$ cat config.mk
export PLATFORM = asap7
export DESIGN_NAME = pc_sequencer_flat
export DESIGN_NICKNAME = d
export VERILOG_FILES = /design/src/rtl/pc_sequencer_if.sv /design/src/rtl/pc_sequencer.sv /design/src/flat_wrapper.sv
export SDC_FILE = /design/constraint.sdc
export NUM_CORES = 1
export LEC_CHECK = 0
export BUFFER_PORTS_ARGS = -buffer_cell BUFx4_ASAP7_75t_R
export CORE_ASPECT_RATIO = 1.4
export CORE_MARGIN = 1
export CORE_UTILIZATION = 36
export CORNER = TC
export DETAILED_ROUTE_END_ITERATION = 8
export PLACE_DENSITY = 0.69
export SKIP_CTS_REPAIR_TIMING = 1
export SYNTH_ARGS = -nofsm -noshare
export SYNTH_HDL_FRONTEND = slang
export SYNTH_SLANG_ARGS = --single-unit
$ cat constraint.sdc
# times in ps, capacitances in fF
create_clock -name clk -period 850 [get_ports clk]
set_clock_uncertainty 10 [all_clocks]
set_input_delay 85 -clock clk [delete_from_list [all_inputs] [get_ports clk]]
set_output_delay 85 -clock clk [all_outputs]
set_load 5 [all_outputs]
$ cat src/rtl/pc_sequencer_if.sv
// Instruction-memory fetch bus between the PC sequencer (master) and the
// instruction memory (slave).
interface pc_sequencer_if #(
  parameter int unsigned ADDR_W = 13,
  parameter int unsigned DATA_W = 32
);
  logic              req;
  logic [ADDR_W-1:0] addr;
  logic              ack;
  logic [DATA_W-1:0] rdata;

  modport master (output req, output addr, input ack, input rdata);
  modport slave  (input req, input addr, output ack, output rdata);
endinterface

$ cat src/rtl/pc_sequencer.sv
// KGP_RISC program-counter sequencer: owns the PC, fetches from a
// variable-latency instruction memory, holds the instruction during execution.
module pc_sequencer #(
  parameter int unsigned            ADDR_W   = 13,
  parameter int unsigned            DATA_W   = 32,
  parameter logic [ADDR_W-1:0]      RESET_PC = '0
) (
  input  logic                clk,
  input  logic                rst_n,
  input  logic                run,
  pc_sequencer_if.master      imem,
  output logic [DATA_W-1:0]   instr,
  output logic                instr_valid,
  output logic [ADDR_W-1:0]   pc,
  output logic [ADDR_W-1:0]   pc_plus1,
  input  logic                exec_done,
  input  logic [ADDR_W-1:0]   next_pc,
  input  logic                halt,
  output logic                halted,
  output logic [15:0]         retired
);

  typedef enum logic [1:0] {
    IDLE  = 2'd0,
    FETCH = 2'd1,
    EXEC  = 2'd2,
    HALT  = 2'd3
  } state_t;

  state_t            state_q, state_d;
  logic [ADDR_W-1:0] pc_q, pc_d;
  logic [DATA_W-1:0] instr_q, instr_d;
  logic [15:0]       retired_q, retired_d;

  always_ff @(posedge clk or negedge rst_n) begin
    if (!rst_n) begin
      state_q   <= IDLE;
      pc_q      <= RESET_PC;
      instr_q   <= '0;
      retired_q <= '0;
    end else begin
      state_q   <= state_d;
      pc_q      <= pc_d;
      instr_q   <= instr_d;
      retired_q <= retired_d;
    end
  end

  // Ack is only honoured in FETCH and exec_done only in EXEC.
  always_comb begin
    state_d   = state_q;
    pc_d      = pc_q;
    instr_d   = instr_q;
    retired_d = retired_q;
    unique case (state_q)
      IDLE: begin
        if (run) state_d = FETCH;
      end
      FETCH: begin
        if (imem.ack) begin
          instr_d = imem.rdata;
          state_d = EXEC;
        end
      end
      EXEC: begin
        if (exec_done) begin
          retired_d = retired_q + 16'd1;
          if (halt) begin
            state_d = HALT;
          end else begin
            pc_d    = next_pc;
            state_d = run ? FETCH : IDLE;
          end
        end
      end
      HALT: begin
        if (!run) state_d = IDLE;
      end
      default: state_d = IDLE;
    endcase
  end

  always_comb begin
    imem.req    = (state_q == FETCH);
    imem.addr   = pc_q;
    instr_valid = (state_q == EXEC);
    halted      = (state_q == HALT);
  end

  assign instr    = instr_q;
  assign pc       = pc_q;
  assign pc_plus1 = pc_q + ADDR_W'(1);
  assign retired  = retired_q;

endmodule

$ cat src/flat_wrapper.sv
// flat-port wrapper written by rule: the top's interface ports become plain ports
module pc_sequencer_flat 
#(
  parameter int unsigned            ADDR_W   = 13,
  parameter int unsigned            DATA_W   = 32,
  parameter logic [ADDR_W-1:0]      RESET_PC = '0
)
  (clk, rst_n, run, instr, instr_valid, pc, pc_plus1, exec_done, next_pc, halt, halted, retired, imem_req, imem_addr, imem_ack, imem_rdata);
  pc_sequencer_if #(.ADDR_W(ADDR_W), .DATA_W(DATA_W)) imem_i ();
  input  logic clk;
  input  logic rst_n;
  input  logic run;
  output logic [DATA_W-1:0] instr;
  output logic instr_valid;
  output logic [ADDR_W-1:0] pc;
  output logic [ADDR_W-1:0] pc_plus1;
  input  logic exec_done;
  input  logic [ADDR_W-1:0] next_pc;
  input  logic halt;
  output logic halted;
  output logic [15:0] retired;
  output wire logic [$bits(imem_i.req)-1:0] imem_req;
  output wire logic [$bits(imem_i.addr)-1:0] imem_addr;
  input wire logic [$bits(imem_i.ack)-1:0] imem_ack;
  input wire logic [$bits(imem_i.rdata)-1:0] imem_rdata;
  assign imem_req = imem_i.req;
  assign imem_addr = imem_i.addr;
  assign imem_i.ack = imem_ack;
  assign imem_i.rdata = imem_rdata;
  pc_sequencer #(.ADDR_W(ADDR_W), .DATA_W(DATA_W), .RESET_PC(RESET_PC)) u_core (.clk(clk), .rst_n(rst_n), .run(run), .imem(imem_i), .instr(instr), .instr_valid(instr_valid), .pc(pc), .pc_plus1(pc_plus1), .exec_done(exec_done), .next_pc(next_pc), .halt(halt), .halted(halted), .retired(retired));
endmodule
==> key figures, run 1 <==
Critical path
  • R2R setup slack: 514 ps
  • Slowest stage delay, CP: 81 ps
  • Worst-path cell chain: OR4x1 > OR4x1 > OR3x1 > XNOR2x1 > BUFx4
  • CP Max Fanout: 6
  • Type of origin of the critical path: register
  • Worst path top cell family by delay: simple AND/OR/NAND/NOR gates
  • Critical path arrival: 357 ps
  • Cell mode on critical path: OR4x1
  • CP endpoint kind: output pin
  • Crit Path Class: reg -> out
  • Worst R2R Path Depth: 5
  • Reg-to-reg endpoint: u_core.instr[10]
  • Worst reg2reg path startpoint: u_core.state_q[0]
  • Worst Path Buf+Inv: 1
  • CP max stage cell: DFFASRHQNx1
  • Critical Path Source: u_core.imem.addr[0]
  • CP required: 755 ps

STA
  • RSZ-0062 raised after global routing: no
  • Setup TNS: 0 ps
  • PnR worst setup slack: 398 ps
  • Final hold vios: 0
  • Final Cycle Share: 53.2%
  • Fin. max-slew vios: 0
  • Max-slew headroom: 27.6%
  • Worst-margin pin slew: 232 ps
  • Maximum clock frequency: 2210 MHz
  • Final min period: 452 ps
  • Final Setup Violations: 0

Route
  • Vias/cell: 5.36
  • ANT nets after route: 0
  • WL/cell: 1.60 um
  • Vias: 3255
  • DRC viols: 0
  • DR iter-0 viols: 76
  • DRT Pass-1 Iters: 4
  • WL final: 973 um
  • DR WL M4: 88 um
  • M2 Routed Length: 336 um
  • M3 routed WL: 456 um

Floorplanning
  • Die width: 11.5 um
  • CORE AREA: 122 um^2
  • Die Area: 175 um^2
  • Row cnt: 48
  • Initial Util: 37.0%
  • I/O pin count: 141
  • Die height: 15.3 um

Global route
  • Grt total ovfl: 0
  • M4 usage: 2.96%
  • Largest net degree at the start of global routing: 66
  • M2 usage: 13.4%
  • M3 GRT Util: 13.1%
  • Vias in the first global route: 3147
  • First-pass GRT wire length: 1530 um
  • GR peak layer: M2
  • Total GRT Usage: 6.84%

Final layout
  • Final nets: 558
  • Design area: 65.3 um^2
  • Fillers: 664
  • Layout Area Growth over Synthesis: 44.0%
  • Share of layout cells above drive strength 1: 39.5%
  • Finished Layout Cells: 607
  • N_diodes: 0
  • Reg area: 23.9 um^2
  • Multi-input gate area: 16.7 um^2

Clocking
  • CTS Sinks: 63
  • Clock transition at path regs: 22 ps
  • Num CTS Buffers: 9
  • Worst-Skew Late Latency: 60 ps
  • Clk buf depth: 2
  • CTS tree: done
  • H-tree lvl count: 3
  • Root Driver: BUFx4

Place
  • Area after DPL: 63.4 um^2
  • Post-placement cell count: 592
  • Post-detail-place hpwl: 759 um
  • Number of I/O port buffers: 140
  • Final estimated routing congestion in global placement: 0.553
  • DP Worst Slack: 466 ps

Synth
  • Main combinational cell family by area after synthesis: simple AND/OR/NAND/NOR gates
  • Xor and xnor area share after synthesis: 7.88%
  • Dominant cells by area after synthesis: DFFASRHQNx1 53%, AO21x1 7.1%, NOR2x1 6.6%
  • Post-synthesis compound-gate area fraction: 12.1%
  • Synth unique cells: 22
  • Area share of and/or/nand/nor cells after synthesis: 17.0%
  • Mapped Cells: 318
  • Post-Syn Area: 45.3 um^2
  • Largest area contributor in the synthesized netlist: DFFASRHQNx1
  • Adder-cell area share of the yosys netlist: 0%
  • Yosys warns: 1
  • Syn avg cell area: 0.143 um^2
  • Post-synth ARST share: 100%
  • Synth top area share: 52.7%
  • Flop and latch count out of synthesis: 63
  • Seq/Total Area, Yosys: 52.7%
  • Post-synth top flop: DFFASRHQNx1

Power
  • Final Power: 0.000621 W
  • Maximum VDD drop: 2.59 mV
  • Pleak: 45.9 nW
  • Pwr/cell area: 9510 nW/um^2

Min path
  • Worst min path class: in -> async

Run status
  • Status: complete, no violations

Run
  • Max Cap Viol: 0
sequential cells by signal, indices dropped and copies added (netlist names):
register / cells
u_core.imem.addr: 13
u_core.instr: 32
u_core.retired: 16
u_core.state_q: 2
cell usage in the layout (no fill, tap or decap), types with 3 or more instances in the layout:
master	Yosys	routed
BUFx4	0	149
INVx1	63	63
DFFASRHQNx1	63	63
TIEHIx1	1	63
AO21x1	37	37
NOR2x1	34	34
XNOR2x2	18	18
NAND2x1	15	15
OA21x2	15	15
OR4x1	11	11
OR3x1	9	9
AND2x2	8	8
OAI21x1	5	5
XNOR2x1	3	3
OR5x1	3	3
BUFx8	0	3
worst reg2reg max path, stage by stage (launching register included):
cell and delay (ps):
DFFASRHQNx1 85, INVx2 34, AND3x1 31, BUFx3 75
NOR2x1 66, AO21x1 29
final cells by class:
class                   instances  area share, %
flip-flops and latches         63           36.6
multi-input cells             165           25.6
clock buffers                  14           2.84
repair buffers                141           22.0
well taps                      96           4.29
tie cells                      63           4.22
clock inverters                 1          0.134
inverters                      64           4.31
report_power, final:
part           switching [W]  internal [W]
Combinational       0.000197      0.000174
Sequential         0.0000381      0.000141
Clock              0.0000306     0.0000410
through the flow:
| step | util, % | hold slack [ps] |
|---|---|---|
| 2_1_floorplan | - | 53.8 |
| 4_1_cts | 53.3 | 37.4 |
| 3_3_place_gp | 51.7 | 60.6 |
| 3_5_place_dp | 51.7 | 61.2 |
| 5_1_grt | 53.3 | 33.4 |
| 6_report | 53.3 | 31.7 |
worst max path at each step:
stage	endpoint	slack (ps)	cells past startpoint
2_1_floorplan	pc_plus1[12]	474	4
3_3_place_gp	pc_plus1[12]	469	5
3_5_place_dp	pc_plus1[12]	466	5
4_1_cts	pc_plus1[12]	397	5
5_1_grt	pc_plus1[12]	387	5
6_report	pc_plus1[12]	398	5
cell families (layout without fill, tap and decap cells):
family / after synthesis / in the layout
buffers and inverters: 89 / 220
and+or+nand+nor: 85 / 85
DFF: 63 / 63
AOI/OAI and AO/OA: 58 / 58
xor gates and xnor gates: 22 / 22
other: 1 / 63
synthesized netlist by cell type (all sizes together), types with 2 or more instances:
cell and instances:
OAI21 5, OR3 9, AND3 2, NOR2 34, INV 64, OR4 11
AO21 37, AND2 8, OR5 3, BUF 25, NAND2 15, OR2 2
XNOR2 21, DFFASRHQN 63, OA21 15
metal layers:
layer  vias up  share of wire [%]
M1        1279                  -
M2        1686                 35
M3         201                 47
M4          87                9.0
M5           2                9.5
M6           0                  0
M7           -                  0
(Power assumes the default switching activity.)
==> run 2, diff against run 1 <==
ABC_AREA = 1   (was not set)
PLACE_DENSITY = 0.7   (was 0.69)
clock period = 400 ps   (was 850 ps; I/O delays follow)
==> key figures, run 2 <==
Synth
  • Dominant cells by area after synthesis: DFFASRHQNx1 50%, NOR2x1 12%, AO21x1 8.0%
  • Mapped Cells: 345 (+8.5%)
  • Post-synth ARST share: 100% (unchanged)
  • Syn avg cell area: 0.139 um^2 (-2.5%)
  • Synth top cells by count: 65 x NOR2x1, 64 x INVx1, 63 x DFFASRHQNx1
  • Largest area contributor in the synthesized netlist: DFFASRHQNx1
  • Synth top area share: 49.8% (-2.9 points)
  • Most frequent cell after synthesis: NOR2x1
  • Post-Syn Area: 48.0 um^2 (+5.8%)
  • Seq/Total Area, Yosys: 49.8% (-2.9 points)
  • Synth unique cells: 24 (+9.1%)
  • Flop and latch count out of synthesis: 63 (unchanged)
  • Yosys warns: 1 (unchanged)
  • Post-synth top flop: DFFASRHQNx1

Critical path
  • Crit Path Class: reg -> out
  • Cell mode on critical path: NAND2x1
  • R2R setup slack: 106 ps (-409 ps)
  • CP endpoint kind: output pin
  • CP max stage cell: DFFASRHQNx1
  • Critical path arrival: 326 ps (-30 ps)
  • Slowest stage delay, CP: 78 ps (-3 ps)
  • Worst-path cell chain: NOR2x1 > NAND2x1 > NOR2x2 > NAND2x1 > XOR2x2 > BUFx4
  • CP required: 350 ps (-405 ps)
  • Type of origin of the critical path: register
  • CP Max Fanout: 8 (+2)

STA
  • Setup TNS: 0 ps (unchanged)
  • Worst-margin pin slew: 159 ps (-73.0 ps)
  • Fin. max-slew vios: 0 (unchanged)
  • Final Setup Violations: 0 (unchanged)
  • Final hold vios: 0 (unchanged)
  • Maximum clock frequency: 2660 MHz
  • RSZ-0062 raised after global routing: no
  • Worst hold margin: 6.15 ps (-25.6 ps)
  • Final min period: 376 ps
  • Max-slew headroom: 50.4% (+23 points)
  • Final Cycle Share: 94.1%

Floorplanning
  • I/O pin count: 141 (unchanged)
  • Row cnt: 50 (+4.2%)
  • Die Area: 184 um^2 (+4.9%)
  • CORE AREA: 131 um^2 (+7.1%)
  • Initial Util: 36.6% (-0.46 points)
  • Die width: 11.8 um (+2.4%)
  • Die height: 15.7 um (+2.5%)

Final layout
  • Layout Area Growth over Synthesis: 49.0%
  • Multi-input gate area: 19.2 um^2 (+15%)
  • Max FFs per register: 32 (unchanged)
  • Design area: 71.5 um^2 (+9.4%)
  • Commonest non-fill, non-tap cell in the layout: BUFx4
  • Reg area: 23.9 um^2 (unchanged)
  • Fillers: 713 (+7.4%)
  • Finished Layout Cells: 689 (+14%)
  • N_diodes: 0 (unchanged)
  • Final nets: 635 (+14%)
  • Most frequent cells in the layout: 149 x BUFx4, 64 x INVx1, 64 x NOR2x1
  • Share of layout cells above drive strength 1: 41.8% (+2.2 points)
  • Final core utilization: 54.5% (+1.1 points)

Global route
  • Largest net degree at the start of global routing: 64 (-3.0%)
  • Total GRT Usage: 6.83% (-0.010 points)
  • Grt total ovfl: 0 (unchanged)
  • First-pass GRT wire length: 1620 um (+5.8%)
  • Vias in the first global route: 3478 (+11%)

Clocking
  • Worst-Skew Late Latency: 60 ps (about the same)
  • Num CTS Buffers: 9 (unchanged)
  • Clk buf depth: 2 (unchanged)
  • CTS tree: done
  • CTS Sinks: 63 (unchanged)
  • Root Driver: BUFx4
  • H-tree lvl count: 3 (unchanged)
  • Clock transition at path regs: 25 ps (+3 ps)

Route
  • Vias/cell: 5.28 (-1.5%)
  • M3 routed WL: 527 um (+16%)
  • M2 Routed Length: 324 um (-3.6%)
  • DR iter-0 viols: 118 (+55%)
  • ANT nets after route: 0 (unchanged)
  • WL/cell: 1.49 um (-7.1%)
  • DRC viols: 0 (unchanged)
  • Vias: 3641 (+12%)
  • DR WL M4: 99 um (+13%)
  • WL final: 1030 um (+5.4%)
  • DRT Pass-1 Iters: 4 (unchanged)

Place
  • Area after DPL: 66.2 um^2 (+4.5%)
  • Post-detail-place hpwl: 804 um (+5.9%)
  • Post-placement cell count: 627 (+5.9%)
  • Number of I/O port buffers: 140 (unchanged)
  • Final estimated routing congestion in global placement: 0.531 (-4.0%)

Run
  • Max Cap Viol: 0 (unchanged)

Run status
  • Status: complete, no violations

Min path
  • Worst min path class: in -> async

Power
  • Pleak: 52.8 nW (+15%)
  • Maximum VDD drop: 5.51 mV (+110%)
  • Pwr/cell area: 17700 nW/um^2 (+87%)
-- run 2: cell families after synthesis --
| family | count (synthesis) | share of synthesized area, % |
|---|---|---|
| AOI/OAI and AO/OA | 63 | 12.5 |
| and+or+nand+nor | 112 | 21.4 |
| DFF | 63 | 49.8 |
| other | 1 | 0.0912 |
| xor gates and xnor gates | 18 | 6.02 |
| buffers and inverters | 88 | 10.2 |
-- run 2: area by class of cell --
type,instances,share of cell area [%]
Tap cell,100,4.08
Tie cell,63,3.86
Clock inverter,3,0.367
Sequential cell,63,33.4
Multi-Input combinational cell,193,26.9
Clock buffer,13,2.24
Inverter,66,4.14
Timing Repair Buffer,188,25.0
-- run 2: worst paths after layout --
kind                                startpoint                 end  depth (start not counted)
setup / recovery           u_core.imem.addr[0]         pc_plus1[9]                          6
hold / removal                           rst_n     u_core.instr[7]                          2
setup reg to reg             u_core.state_q[1]   u_core.retired[8]                          6
hold reg to reg              u_core.retired[5]   u_core.retired[5]                          1
max in group asynchronous                rst_n  u_core.retired[10]                          2
min in group clk                     exec_done  u_core.retired[15]                          3
-- run 2: layer usage --
layer | vias up | GRT usage, % | part of all wire [%]
M6 | 0 | 0 | 0
M3 | 214 | 14.0 | 51
M5 | 0 | 4.10 | 7.2
M1 | 1445 | - | -
M7 | - | 0 | 0
M4 | 86 | 3.00 | 9.6
M2 | 1896 | 12.4 | 32
-- run 2: power breakdown --
| group | switching (W) | internal [W] |
|---|---|---|
| clock network | 0.0000708 | 0.0000777 |
| registers | 0.0000763 | 0.000288 |
| logic | 0.000410 | 0.000345 |
-- run 2: through the flow --
step | power [W] | setup WS (ps)
floorplan | 0.000883 | 78.8
global placement | 0.00111 | 81.2
detailed placement | 0.00112 | 75.8
CTS | 0.00127 | 5.67
global route | 0.00131 | 6.53
finish | 0.00127 | 23.5
-- run 2: worst max-delay path: cells and delay by family, from the launching register on --
kind	cells	cell delay (ps)
XOR/XNOR	1	29
flip-flops	1	78
AND/OR/NAND/NOR	4	125
buffers and inverters	1	30
